==> src/rtl/axis_rr_arbiter_pkg.sv <==
// Shared definitions for the AXI-Stream round-robin packet arbiter.
package axis_rr_arbiter_pkg;

  typedef enum logic {
    IDLE   = 1'b0,
    LOCKED = 1'b1
  } state_t;

  localparam int N_PORTS_MIN = 2;
  localparam int N_PORTS_MAX = 8;

endpackage

==> src/rtl/axis_skid_buf.sv <==
// Two-entry AXI-Stream register slice: one output register plus one skid register.
module axis_skid_buf #(
  parameter int W = 8
) (
  input  logic         clk_i,
  input  logic         arstn_i,
  input  logic         in_valid,
  output logic         in_ready,
  input  logic [W-1:0] in_data,
  output logic         out_valid,
  input  logic         out_ready,
  output logic [W-1:0] out_data
);

  logic         skid_valid;
  logic [W-1:0] skid_data;
  logic         in_fire;

  // Ready depends only on the skid register, so it never loops back from out_ready.
  assign in_ready = ~skid_valid;
  assign in_fire  = in_valid & in_ready;

  always_ff @(posedge clk_i or negedge arstn_i) begin
    if (!arstn_i) begin
      out_valid  <= 1'b0;
      out_data   <= '0;
      skid_valid <= 1'b0;
      skid_data  <= '0;
    end else if (!out_valid || out_ready) begin
      if (skid_valid) begin
        out_valid  <= 1'b1;
        out_data   <= skid_data;
        skid_valid <= 1'b0;
      end else begin
        out_valid <= in_fire;
        if (in_fire) out_data <= in_data;
      end
    end else if (in_fire) begin
      skid_valid <= 1'b1;
      skid_data  <= in_data;
    end
  end

endmodule

==> src/rtl/axis_rr_arbiter.sv <==
// Packet-locked round-robin arbiter merging N AXI-Stream sources into one,
// with a two-entry register slice on the output.
module axis_rr_arbiter
  import axis_rr_arbiter_pkg::*;
#(
  parameter int N_PORTS    = 4,
  parameter int DATA_WIDTH = 8,
  parameter int ID_WIDTH   = 2
) (
  input  logic                          clk_i,
  input  logic                          arstn_i,
  input  logic [N_PORTS-1:0]            s_tvalid_i,
  output logic [N_PORTS-1:0]            s_tready_o,
  input  logic [N_PORTS*DATA_WIDTH-1:0] s_tdata_i,
  input  logic [N_PORTS-1:0]            s_tlast_i,
  input  logic [N_PORTS-1:0]            en_i,
  output logic                          m_tvalid_o,
  input  logic                          m_tready_i,
  output logic [DATA_WIDTH-1:0]         m_tdata_o,
  output logic                          m_tlast_o,
  output logic [ID_WIDTH-1:0]           m_tid_o,
  output logic                          busy_o
);

  localparam int PW = DATA_WIDTH + 1 + ID_WIDTH;

  if (N_PORTS < N_PORTS_MIN || N_PORTS > N_PORTS_MAX) begin : g_bad_n_ports
    $error("axis_rr_arbiter: N_PORTS out of range");
  end

  state_t                state;
  logic [ID_WIDTH-1:0]   grant;
  logic [ID_WIDTH-1:0]   rr_ptr;
  logic [ID_WIDTH-1:0]   pick;
  logic                  any_elig;
  logic [N_PORTS-1:0]    elig;
  logic                  buf_in_valid;
  logic                  buf_in_ready;
  logic                  in_fire;
  logic                  in_last;
  logic [DATA_WIDTH-1:0] in_data;
  logic [PW-1:0]         buf_out;
  int                    j;

  assign elig = s_tvalid_i & en_i;

  // First eligible port at or after rr_ptr, wrapping at N_PORTS.
  always_comb begin
    pick     = '0;
    any_elig = 1'b0;
    j        = 0;
    for (int i = 0; i < N_PORTS; i++) begin
      j = int'(rr_ptr) + i;
      if (j >= N_PORTS) j = j - N_PORTS;
      if (!any_elig && elig[j]) begin
        any_elig = 1'b1;
        pick     = ID_WIDTH'(j);
      end
    end
  end

  assign buf_in_valid = (state == LOCKED) && s_tvalid_i[grant];
  assign in_fire      = buf_in_valid && buf_in_ready;
  assign in_last      = s_tlast_i[grant];
  assign in_data      = s_tdata_i[grant*DATA_WIDTH +: DATA_WIDTH];

  always_comb begin
    s_tready_o = '0;
    if (state == LOCKED) s_tready_o[grant] = buf_in_ready;
  end

  // en_i only matters when choosing a winner; a granted packet always runs to tlast.
  always_ff @(posedge clk_i or negedge arstn_i) begin
    if (!arstn_i) begin
      state  <= IDLE;
      grant  <= '0;
      rr_ptr <= '0;
      busy_o <= 1'b0;
    end else begin
      case (state)
        IDLE: begin
          if (any_elig) begin
            grant  <= pick;
            state  <= LOCKED;
            busy_o <= 1'b1;
          end
        end
        LOCKED: begin
          if (in_fire && in_last) begin
            state  <= IDLE;
            busy_o <= 1'b0;
            rr_ptr <= (grant == ID_WIDTH'(N_PORTS - 1)) ? '0 : grant + 1'b1;
          end
        end
        default: begin
          state  <= IDLE;
          busy_o <= 1'b0;
        end
      endcase
    end
  end

  axis_skid_buf #(.W(PW)) u_obuf (
    .clk_i     (clk_i),
    .arstn_i   (arstn_i),
    .in_valid  (buf_in_valid),
    .in_ready  (buf_in_ready),
    .in_data   ({in_data, in_last, grant}),
    .out_valid (m_tvalid_o),
    .out_ready (m_tready_i),
    .out_data  (buf_out)
  );

  assign {m_tdata_o, m_tlast_o, m_tid_o} = buf_out;

endmodule

==> config.mk <==
export PLATFORM = asap7
export DESIGN_NAME = axis_rr_arbiter
export DESIGN_NICKNAME = d
export VERILOG_FILES = /design/src/rtl/axis_rr_arbiter_pkg.sv /design/src/rtl/axis_skid_buf.sv /design/src/rtl/axis_rr_arbiter.sv
export SDC_FILE = /design/constraint.sdc
export NUM_CORES = 1
export LEC_CHECK = 0
export CAP_MARGIN = 20
export CORE_AREA = 1.2 1.2 8.7 8.9
export CORNER = TC
export DETAILED_ROUTE_END_ITERATION = 6
export DIE_AREA = 0 0 9.9 10.1
export DONT_BUFFER_PORTS = 1
export PLACE_DENSITY = 0.85
export SLEW_MARGIN = 10
export SYNTH_ARGS = -nofsm -noshare
export SYNTH_HDL_FRONTEND = slang
export SYNTH_SLANG_ARGS = --single-unit
==> constraint.sdc <==
# times in ps, capacitances in fF
create_clock -name clk_i -period 270 [get_ports clk_i]
set_input_delay 40.5 -clock clk_i [delete_from_list [all_inputs] [get_ports clk_i]]
set_output_delay 40.5 -clock clk_i [all_outputs]
set_load 2 [all_outputs]
[Word-level counts from Yosys, hierarchy flattened]
Cells that the tools add are included.
Word-level totals
  output and inout bits: 17
  bits of input ports: 47
  word-level logic and storage cells: 98
  register bits after elaboration: 30
Operators by class
  add/sub/neg operators: 8
  shift-type cells: 1
  bitwise logic cells: 6
  multiplexer cells: 43
  $lt $le $gt $ge: 10
  equal/unequal tests: 3
  reduce and logical (&&, ||, !) cells: 19
Operator list (count)
  32-bit by 4-bit less-than comparator with 1-bit output (second input constant): 4
  32-bit 2-to-1 mux: 4
  32-bit by 6-bit variable part select with 8-bit output: 1
  1-bit 2-to-1 mux: 22
  11-bit 2-to-1 mux: 2
  1-bit binary-select mux with 2-bit select: 6
  3-bit by 3-bit subtractor with 4-bit output (second input constant): 3
  2-bit 2-to-1 mux: 5
  2-bit AND reduction: 5
  3-bit >= comparator (second input constant): 3
  4-bit AND: 2
  1-bit logical AND: 7
  2-bit by 2-bit adder with 3-bit output (second input constant): 2
  1-bit zero test: 4
  4-bit 2-to-1 mux: 1
  1-bit case mux with 2 select lines: 2
  2-bit nonzero test: 2
  2-bit by 3-bit subtractor with 4-bit output (second input constant): 1
  2-bit by 1-bit adder with 3-bit output (second input constant): 1
  2-bit by 3-bit >= comparator with 1-bit output (second input constant): 1
  2-bit by 3-bit less-than comparator with 1-bit output (second input constant): 1
  1-bit inverter: 3
  2-bit by 1-bit adder with 2-bit output (second input constant): 1
  1-bit demux with 2-bit select: 1
  other kinds (6): 6

[Depth between registers and ports, before layout]
Gate-level depths: netlist of the first run.
  depth in word-level cells: 17
  mapped depth: 7
  depth with buffers taken out: 5

[Hierarchy]
A second synthesis of the first run with hierarchy kept.
Unflattened totals
  cells, all modules: 234
  area total of the unflattened synthesis: 29.481 µm²
By module, submodules not included
  axis_skid_buf: area each 17.438 µm², cells an instance 117, sequential area each 9.098 µm², instances 1
  axis_rr_arbiter: area each 12.043 µm², cells an instance 117, sequential area each 2.274 µm², instances 1

[Worst setup path before layout of the first run]
Ideal clock, no wire load.
  path kind: reg2reg
  from: reg grant[1]
  to: reg rr_ptr[1]
  arrival: 248.8 ps
  slack: 2.3 ps
  setup time: 18.9 ps
  stages on the path, launching flop included: 7
  period minus slack after synthesis: 267.7 ps
  required time: 251.1 ps
  buffers on the path: 2
  cell sequence: DFFASRHQNx1 -> BUFx6f -> BUFx6f -> OA211x2 -> OR5x1 -> NAND2x1 -> OA21x2
On the way
  word-level cells in the longest chain between the ends: 6
  elaborated cells on any way between the ends: 11
  those cells by class: 1 x add/sub; 1 x eq/ne; 5 x mux; 4 x reduce/logical
Ends and longest elaborated chain
  from (decl): line axis_rr_arbiter.sv:32  | logic [ID_WIDTH-1:0] grant;
  from (signal assigned): line axis_rr_arbiter.sv:83  | grant <= pick;
  1-bit binary-select mux with 2-bit select: line axis_rr_arbiter.sv:62  | assign buf_in_valid = (state == LOCKED) && s_tvalid_i[grant];
  1-bit 2-to-1 mux (implied by the code): line axis_rr_arbiter.sv:62
  1-bit logical AND: line axis_rr_arbiter.sv:62
  1-bit logical AND: line axis_rr_arbiter.sv:63  | assign in_fire = buf_in_valid && buf_in_ready;
  1-bit logical AND: line axis_rr_arbiter.sv:89  | if (in_fire && in_last) begin
  2-bit AND reduction (no line)
  to (signal assigned): line axis_rr_arbiter.sv:92  | rr_ptr <= (grant == ID_WIDTH'(N_PORTS - 1)) ? '0 : grant + 1'b1;
  to (decl): line axis_rr_arbiter.sv:33  | logic [ID_WIDTH-1:0] rr_ptr;
Parallel ways exist; a longest one is shown, timed or not. The select of a mux whose other input is x is not followed.
A chain may end at the register's enable or synchronous reset.

[Worst setup path after layout of the first run]
  from: reg grant[1]
  to: reg u_obuf.skid_data[7]
On the way
  word-level cells in the longest chain between the ends: 5
  elaborated cells on any way between the ends: 6
  those cells by class: 1 x shift; 2 x mux; 1 x bitwise; 2 x reduce/logical
Ends and longest elaborated chain
  1-bit binary-select mux with 2-bit select: line axis_rr_arbiter.sv:62
  1-bit 2-to-1 mux (implied by the code): line axis_rr_arbiter.sv:62
  1-bit logical AND: line axis_rr_arbiter.sv:62
  1-bit AND: line axis_skid_buf.sv:21  | assign in_fire = in_valid & in_ready;
  2-bit AND reduction (no line)
  to (signal assigned): line axis_skid_buf.sv:40  | skid_data <= in_data;
  to (decl): line axis_skid_buf.sv:16  | logic [W-1:0] skid_data;
Parallel ways exist; a longest one is shown, timed or not. The select of a mux whose other input is x is not followed.

==> flow_summary.yaml, run 1 <==
global_routing:
  grt_pass1_wl_um: 1020
  overflow: 0
  grt_max_degree: 31
  track_usage_pct: 7.89
  grt_pass1_vias: 2268
placement:
  placed_cells: 335
  dpl.hpwl_um: 502
  placed_area_um2: 34.2
  routabilityCongestion: 0.537
  numPortBuffers: 0
timing:
  fin_tns_setup_ps: -49.2
  finalCriticalPeriod_ps: 276
  fmax_ghz: 3.63
  fin_skew_ps: 4.56
  setup_viol: 11
  setup_slack_ps: -5.73
  worst_pin_slew_ps: 134
  holdWs_ps: 7.38
  post-route-period-util_pct: 102
  final_hold_viol_count: 0
  max_slew_margin_pct: 58.0
  rsz0062_at_grt: "true"
  drv_slew: 0
floorplanning:
  die_area_um2: 100
  die_y_um: 10.1
  fp-row-count: 27
  ios: 64
  dieWidth_um: 9.90
  floorplan.initialDensity_pct: 55.4
  coreArea_um2: 54.3
critical_path:
  critPathRequiredTime_ps: 302
  worstSetupStartpointType: "flop"
  path_class: "flop to flop"
  cp_max_fo: 8
  critPathCaptureType: "flop"
  crit_arrival_ps: 308
finish:
  drive_gt1_share_pct: 35.1
  antenna_cells: 0
  stdcell_area_um2: 35.8
  areaGrowthSynthToFinish_pct: 19.0
  instances_no_fill: 350
  final_nets: 343
  nFillCells: 291
routing:
  totalWireLength_um: 637
  vias: 2331
  postRouteAntennaNets: 0
  vias_per_cell: 6.66
  post_drt_wl_per_cell_um: 1.82
  drc: 0
  drtIter0Drc: 64
  first_pass_iters: 2
pwr:
  ir_drop_mv: 5.87
  powerDensity_mw_per_mm2: 28700
  leakagePower_nw: 24.9
  power_mw: 1.03
yosys:
  synth_top_cells_by_count: "INVx1, NAND2x1, OA21x2"
  ys_types: 25
  ys_warn_count: 1
  synthCells: 241
  synthTopCellsByArea: "DFFASRHQNx1, OA21x2, NAND2x1"
  ys_ff_latch: 30
  ys_async_sr_fraction_pct: 100
  post-synth-top-count-cell: "INVx1"
  synth.avg_cell_area_um2: 0.125
  yosysTopAreaCellShare_pct: 37.8
  synth_area_um2: 30.1
  ys.flop_type: "DFFASRHQNx1"
  ys_seq_area_share_pct: 37.8
  synth_top_area_cell: "DFFASRHQNx1"
run:
  drv_cap: 0
clocking:
  cts_buffer_depth: 2
  numCtsBuffers: 5
  root_buffer: "BUFx2"
  clock_latency_ps: 50
  cts.sinks: 30
  clk_pin_slew_ps: 29
  h-tree-depth: 2
  cts_tree: "built"
hold_path:
  hold_path_class: "input pin to asynchronous set/reset pin"
run_status:
  violations: "negative setup slack"
  status: "complete, but fails checks"
==> registers in the layout (all words and copies together), names as in the netlist <==
register and cells:
u_obuf.out_valid 1, rr_ptr 2, grant 2, u_obuf.out_data 11, busy_o 1, u_obuf.skid_valid 1
state 1, u_obuf.skid_data 11
==> metrics by stage <==
step	util [%]	setup WS, ps
global route	65.9	-10.0
floorplan	-	2.31
detailed placement	63.0	-5.78
global placement	63.0	-1.98
finish	65.9	-5.73
CTS	65.1	-4.49
==> layout by cell type, fill, tap and decap left out, types with 3 or more instances in the layout <==
cell type / instances
BUFx3: 23
BUFx6f: 7
NAND2x1: 34
OAI21x1: 3
DFFASRHQNx1: 30
TIEHIx1: 30
BUFx2: 8
NOR2x1: 14
AND2x2: 4
AO21x1: 18
INVx1: 40
OA211x2: 21
OR3x1: 3
OA21x2: 32
AOI21x1: 10
==> path summary, 6_finish.rpt <==
kind | cells after the start | endpoint | slack, ps | startpoint
min | 1 | u_obuf.skid_data[4]$_DFFE_PN0P_ | 7 | arstn_i
min reg2reg | 1 | u_obuf.out_data[0]$_DFFE_PN0P_ | 55 | u_obuf.out_data[0]$_DFFE_PN0P_
min in group clk_i | 3 | u_obuf.out_valid$_DFFE_PN0P_ | 16 | m_tready_i
max reg2reg | 7 | u_obuf.skid_data[7]$_DFFE_PN0P_ | -6 | grant[1]$_DFFE_PN0P_
max in group asynchronous | 1 | grant[0]$_DFFE_PN0P_ | 229 | arstn_i
max | 7 | u_obuf.skid_data[7]$_DFFE_PN0P_ | -6 | grant[1]$_DFFE_PN0P_
==> repair_timing <==
action	4_1_cts	5_1_grt
gates cloned	0	1
gates resized for setup	0	3
setup buffers	3	3
endpoints found under the hold margin	30	1
setup endpoints to repair	21	22
pin swaps	0	4
hold buffers	1	1
==> report_power, final <==
part / switching [mW] / leakage [nW] / internal [mW]
clock: 0.0444 / 0.955 / 0.0498
combinational: 0.311 / 18.3 / 0.343
sequential: 0.0514 / 5.60 / 0.229
==> critical path, stage by stage, from the launching register on <==
cell         delay (ps)
DFFASRHQNx1          68
BUFx3                26
NAND2x1               9
OA211x2              38
OR4x2                52
BUFx6f               28
NAND2x1              13
OA21x2               23
==> area by class of cell <==
cell class	instances	area, um2	share of cell area (%)
clock buffers	7	0.773	2.16
inverters	41	1.81	5.05
multi-input cells	155	15.7	43.9
flip-flops and latches	30	11.4	31.8
well taps	54	1.57	4.40
tie cells	30	1.31	3.67
repair buffers	33	3.25	9.08
==> routing by layer <==
metal / GRT usage [%] / vias to the layer above / wire length [um]
M5: 3.37 / 0 / 39
M6: 0 / 0 / 0
M2: 15.7 / 1224 / 207
M4: 4.03 / 39 / 92
M7: 0 / - / 0
M3: 15.7 / 188 / 297
M1: - / 880 / -
==> cell families (layout without fill, tap and decap cells) <==
logic type	Yosys count	in the layout	share of synthesized area [%]
compound gates	91	91	32.7
simple gates	63	63	18.6
other cells	1	30	0.145
xor+xnor	1	1	0.533
flops	30	30	37.8
buf+inv	55	81	10.2
(Power assumes the default switching activity.)
==> inputs of run 2 (changes only) <==
--- a/config.mk
+++ b/config.mk
@@ -10,2 +10,3 @@
 export CORNER = TC
+export CTS_BUF_LIST = BUFx8_ASAP7_75t_R
 export DETAILED_ROUTE_END_ITERATION = 6
@@ -18 +19,2 @@
 export SYNTH_SLANG_ARGS = --single-unit
+export TNS_END_PERCENT = 5
==> constraint.sdc (replaced) <==
# times in ps, capacitances in fF
create_clock -name clk_i -period 270 [get_ports clk_i]
set_input_delay 54 -clock clk_i [delete_from_list [all_inputs] [get_ports clk_i]]
set_output_delay 54 -clock clk_i [all_outputs]
set_load 2 [all_outputs]
==> flow_summary.yaml, run 2 (same netlist as run 1, synthesis figures left out) <==
pwr:
  ir_drop_mv: 6.52
  power_mw: 1.03
  leakagePower_nw: 24.7
  powerDensity_mw_per_mm2: 28900
critical_path:
  critPathCaptureType: "flop"
  critPathRequiredTime_ps: 299
  crit_arrival_ps: 302
  r2r-end: "u_obuf.skid_data[9]$_DFFE_PN0P_"
  r2r_cells: 6
  worstSetupStartpointType: "flop"
  r2r_start: "grant[0]$_DFFE_PN0P_"
  cp_max_fo: 16
  path_class: "flop to flop"
  r2r_setup_slack_ps: -3
finish:
  reg_top3: "u_obuf.out_data (11), u_obuf.skid_data (11)"
  mostFrequentLayoutCell: "INVx1"
  antenna_cells: 0
  areaGrowthSynthToFinish_pct: 18.4
  drive_gt1_share_pct: 34.2
  final_nets: 339
  instances_no_fill: 346
  nFillCells: 299
  layout_common_cells: "INVx1, NAND2x1, OA21x2, DFFASRHQNx1, TIEHIx1"
global_routing:
  grt_max_degree: 31
  track_usage_pct: 7.83
  grt_pass1_wl_um: 1010
  overflow: 0
  grt_pass1_vias: 2240
run_status:
  status: "complete, but fails checks"
  violations: "negative setup slack"
floorplanning:
  floorplan.initialDensity_pct: 55.4
  die_area_um2: 100
  fp-row-count: 27
  ios: 64
  die_y_um: 10.1
  coreArea_um2: 54.3
  dieWidth_um: 9.90
routing:
  totalWireLength_um: 616
  vias: 2287
  postRouteAntennaNets: 0
  post_drt_wl_per_cell_um: 1.78
  first_pass_iters: 4
  drtIter0Drc: 68
  vias_per_cell: 6.61
  drc: 0
timing:
  post-route-period-util_pct: 101
  finalCriticalPeriod_ps: 273
  rsz0062_at_grt: "true"
  fin_skew_ps: 1.86
  setup_slack_ps: -3.04
  final_hold_viol_count: 0
  drv_slew: 0
  fmax_ghz: 3.66
  max_slew_margin_pct: 56.7
  worst_pin_slew_ps: 139
  setup_viol: 7
clocking:
  cts.sinks: 30
  cts_tree: "built"
  root_buffer: "BUFx8"
  h-tree-depth: 2
  clk_pin_slew_ps: 14
  clock_latency_ps: 46
  cts_buffer_depth: 2
  numCtsBuffers: 5
hold_path:
  hold_path_class: "input pin to flop"
  hold_path_end: "u_obuf.out_valid$_DFFE_PN0P_"
  whs_path_depth: 2
  hp-start: "m_tready_i"
placement:
  routabilityCongestion: 0.537
  placed_cells: 335
  dpl.hpwl_um: 502
  numPortBuffers: 0
run:
  drv_cap: 0
[run 2: changes by cell type in the layout (fill, tap and decap cells not counted), moves of 2 or more]
cell / delta
BUFx2: -7
BUFx8: +5
INVx2: +3
BUFx10: -2
BUFx3: -2
NAND2x1: +2
NAND2x2: -2
[run 2: layer usage]
layer	routed length [um]	track usage, %	vias to the layer above
M7	0	0	-
M2	200	15.4	1200
M1	-	-	872
M4	85	4.11	40
M3	289	15.6	175
M5	40	3.33	0
M6	0	0	0
[run 2: worst max path at each step]
| stage | slack [ps] | endpoint | from | depth (start not counted) |
|---|---|---|---|---|
| 2_1_floorplan | 2 | rr_ptr[1]$_DFFE_PN0P_ | grant[1]$_DFFE_PN0P_ | 6 |
| 3_3_place_gp | -2 | rr_ptr[1]$_DFFE_PN0P_ | grant[1]$_DFFE_PN0P_ | 6 |
| 3_5_place_dp | -6 | rr_ptr[1]$_DFFE_PN0P_ | grant[1]$_DFFE_PN0P_ | 6 |
| 4_1_cts | -2 | u_obuf.skid_data[9]$_DFFE_PN0P_ | grant[0]$_DFFE_PN0P_ | 6 |
| 5_1_grt | -9 | u_obuf.skid_data[9]$_DFFE_PN0P_ | grant[0]$_DFFE_PN0P_ | 6 |
| 6_report | -3 | u_obuf.skid_data[9]$_DFFE_PN0P_ | grant[0]$_DFFE_PN0P_ | 6 |
[run 2: layout make-up]
cell class	instances	area (um2)	share of cell area [%]
multi-input cells	155	15.6	43.8
well taps	54	1.57	4.42
inverters	41	1.82	5.12
flip-flops and latches	30	11.4	31.9
repair buffers	29	2.93	8.23
clock inverters	2	0.117	0.328
tie cells	30	1.31	3.69
clock buffers	5	0.875	2.46
[run 2: what timing repair did]
item / in CTS / in global routing
resized for setup: 0 / 3
endpoints found under the setup margin: 18 / 23
hold buffers: 1 / 0
pin swaps: 0 / 1
endpoints found under the hold margin: 30 / 0
setup buffers: 3 / 0
[run 2: report_power, final]
group          internal, mW  total, mW  switching, mW  leakage, nW
Clock                0.0647      0.111         0.0459         1.30
Combinational         0.332      0.637          0.305         17.8
Sequential            0.231      0.280         0.0495         5.60
[run 2: stage by stage]
stage          hold WS [ps]  worst slack [ps]  setup TNS [ps]  cell area, um2  utilization [%]
6_report               23.2             -3.04           -7.15            35.6             65.5
3_5_place_dp           33.6             -5.78           -19.6            34.2             63.0
4_1_cts                23.0             -1.60           -5.24            35.6             65.5
3_3_place_gp           33.7             -1.98           -1.98            34.2             63.0
2_1_floorplan          32.8              2.31               0            31.3                -
5_1_grt                23.0             -8.64           -74.8            35.6             65.5
[run 2: worst max-delay path, stage by stage (launching register included)]
cell and delay [ps]:
DFFASRHQNx1 68, BUFx6f 26, OA211x2 42, OR4x2 50
BUFx6f 28, NAND2x1 16, OA21x2 23
==> inputs of run 3 (changes only) <==
PLACE_DENSITY = 0.83   (was 0.85)
SYNTH_HIERARCHICAL = 1   (was not set)
SYNTH_MINIMUM_KEEP_SIZE = 0   (was not set)
==> flow_summary.yaml, run 3 <==
run_status:
  status: "complete, but fails checks"
  violations: "negative setup slack"
finish:
  multiInputGateArea_um2: 16.2
  reg_top3: "u_obuf/out_data (11), u_obuf/skid_data (11)"
  stdcell_area_um2: 34.4
  antenna_cells: 0
  final_util_pct: 63.3
  drive_gt1_share_pct: 35.4
  nFillCells: 293
  register_area_um2: 11.4
  areaGrowthSynthToFinish_pct: 16.7
  mostFrequentLayoutCell: "AO21x1"
  layout_common_cells: "AO21x1, DFFASRHQNx1, TIEHIx1, OA21x2, NOR2x1"
  final_nets: 326
routing:
  totalWireLength_um: 574
  vias: 2136
  drc: 0
  post_drt_wl_per_cell_um: 1.72
  drtIter0Drc: 48
  vias_per_cell: 6.40
  first_pass_iters: 4
  postRouteAntennaNets: 0
hold_path:
  hp-start: "s_tvalid_i[3]"
  whs_path_depth: 2
  hold_path_class: "input pin to flop"
  hold_path_end: "grant[1]$_DFFE_PN0P_"
floorplanning:
  dieWidth_um: 9.90
  die_area_um2: 100
  ios: 64
  floorplan.initialDensity_pct: 54.3
  coreArea_um2: 54.3
  fp-row-count: 27
  die_y_um: 10.1
yosys:
  synth.avg_cell_area_um2: 0.126
  synth_area_um2: 29.5
  yosysTopAreaCellShare_pct: 38.6
  synthTopCellsByArea: "DFFASRHQNx1, AO21x1, OA21x2"
  synthCells: 234
  synth_top_area_cell: "DFFASRHQNx1"
  ys_async_sr_fraction_pct: 100
  synth_top_cells_by_count: "AO21x1, DFFASRHQNx1, INVx1, OA21x2, NOR2x1"
  post-synth-top-count-cell: "AO21x1"
  ys_ff_latch: 30
  ys_warn_count: 33
  ys_types: 25
  ys_seq_area_share_pct: 38.6
  ys.flop_type: "DFFASRHQNx1"
timing:
  drv_slew: 0
  final_hold_viol_count: 0
  rsz0062_at_grt: "true"
  post-route-period-util_pct: 106
  worst_pin_slew_ps: 133
  fmax_ghz: 3.49
  setup_slack_ps: -16.7
  setup_viol: 27
  finalCriticalPeriod_ps: 287
  max_slew_margin_pct: 58.4
  fin_skew_ps: 1.68
clocking:
  cts_tree: "built"
  cts_buffer_depth: 2
  clk_pin_slew_ps: 14
  cts.sinks: 30
  root_buffer: "BUFx8"
  clock_latency_ps: 46
  numCtsBuffers: 5
  h-tree-depth: 2
critical_path:
  crit_arrival_ps: 316
  cp_max_fo: 7
  path_class: "flop to flop"
  r2r_cells: 8
  r2r-end: "u_obuf/out_data[1]$_DFFE_PN0P_"
  critPathCaptureType: "flop"
  critPathRequiredTime_ps: 299
  r2r_start: "grant[0]$_DFFE_PN0P_"
  worstSetupStartpointType: "flop"
  r2r_setup_slack_ps: -17
pwr:
  ir_drop_mv: 5.57
  powerDensity_mw_per_mm2: 28700
  leakagePower_nw: 23.6
run:
  drv_cap: 0
placement:
  routabilityCongestion: 0.542
  dpl.hpwl_um: 420
  placed_area_um2: 31.9
  numPortBuffers: 0
global_routing:
  grt_max_degree: 31
  grt_pass1_wl_um: 935
  track_usage_pct: 7.23
  overflow: 0
  grt_pass1_vias: 2105
run 3: changes by cell type after synthesis, sizes merged, moves of 7 or more:
cell and delta:
NAND2 -14, NOR2 +11, INV -16, AOI21 -8, OA211 -17, OR2 +7
AND2 +15, AO21 +28, OA21 -7
run 3: through the flow:
step / hold slack [ps] / power, mW / worst slack [ps] / TNS, ps / cells
after CTS: 13.1 / 0.986 / -16.1 / -348 / 333
after floorplan: 32.8 / 0.789 / -31.5 / -486 / 262
after global placement: 33.3 / 0.817 / -20.6 / -409 / 315
final: 13.7 / 0.987 / -16.7 / -375 / 334
after detailed placement: 33.3 / 0.824 / -27.4 / -526 / 315
after global routing: 13.0 / 1.03 / -25.8 / -601 / 334
run 3: final cells by class:
class / instances / share of cell area (%)
tap: 54 / 4.58
inverter: 25 / 3.31
clock inverter: 3 / 0.551
tie: 30 / 3.81
multi-input combinational: 170 / 47.0
clock buffer: 5 / 2.54
timing repair buffer: 17 / 5.13
sequential: 30 / 33.1
run 3: kinds of logic (layout without fill, tap and decap cells):
family,after synthesis,after routing,share of synthesized area [%]
compound gates,80,83,26.3
xor+xnor,1,1,0.544
buf+inv,38,50,8.95
flops,30,30,38.6
other cells,2,30,0.297
simple gates,83,86,25.4
run 3: worst max-delay path, cell delays in order (launching register included):
cell and delay (ps):
DFFASRHQNx1 85, NAND2x1 15, OA211x2 37, OR3x1 32
INVx2 12, INVx2 11, AO21x2 36, NAND2x1 16
OA21x2 23
run 3: routing by layer:
| metal | GRT usage, % | wire length (um) | vias up |
|---|---|---|---|
| M1 | - | - | 833 |
| M2 | 14.6 | 195 | 1099 |
| M3 | 14.2 | 253 | 173 |
| M4 | 3.51 | 86 | 31 |
| M5 | 3.29 | 38 | 0 |
| M6 | 0 | 0 | 0 |
| M7 | 0 | 0 | - |
run 3: timing repair:
item                       CTS  global route
setup buffers                3             1
cloned                       6             0
setup endpoints to repair   25            29
pin swaps                    3             2
hold endpoints to repair    30             0
resized for setup           10             1
hold buffers                 1             0
run 3: worst max-delay path by stage:
stage                         start                              end  slack [ps]  cells past startpoint
2_1_floorplan  grant[0]$_DFFE_PN0P_  u_obuf/out_data[10]$_DFFE_PN0P_         -31                     10
3_3_place_gp   grant[0]$_DFFE_PN0P_   u_obuf/out_data[5]$_DFFE_PN0P_         -21                      8
3_5_place_dp   grant[0]$_DFFE_PN0P_   u_obuf/out_data[9]$_DFFE_PN0P_         -27                      8
4_1_cts        grant[0]$_DFFE_PN0P_            rr_ptr[0]$_DFFE_PN0P_         -16                      6
5_1_grt        grant[0]$_DFFE_PN0P_   u_obuf/out_data[6]$_DFFE_PN0P_         -26                      8
6_report       grant[0]$_DFFE_PN0P_   u_obuf/out_data[1]$_DFFE_PN0P_         -17                      8
run 3: report_power, final:
part | switching (mW) | leakage (nW) | internal [mW]
combinational | 0.269 | 16.9 | 0.309
clock | 0.0483 | 1.37 | 0.0661
sequential | 0.0630 | 5.38 | 0.232
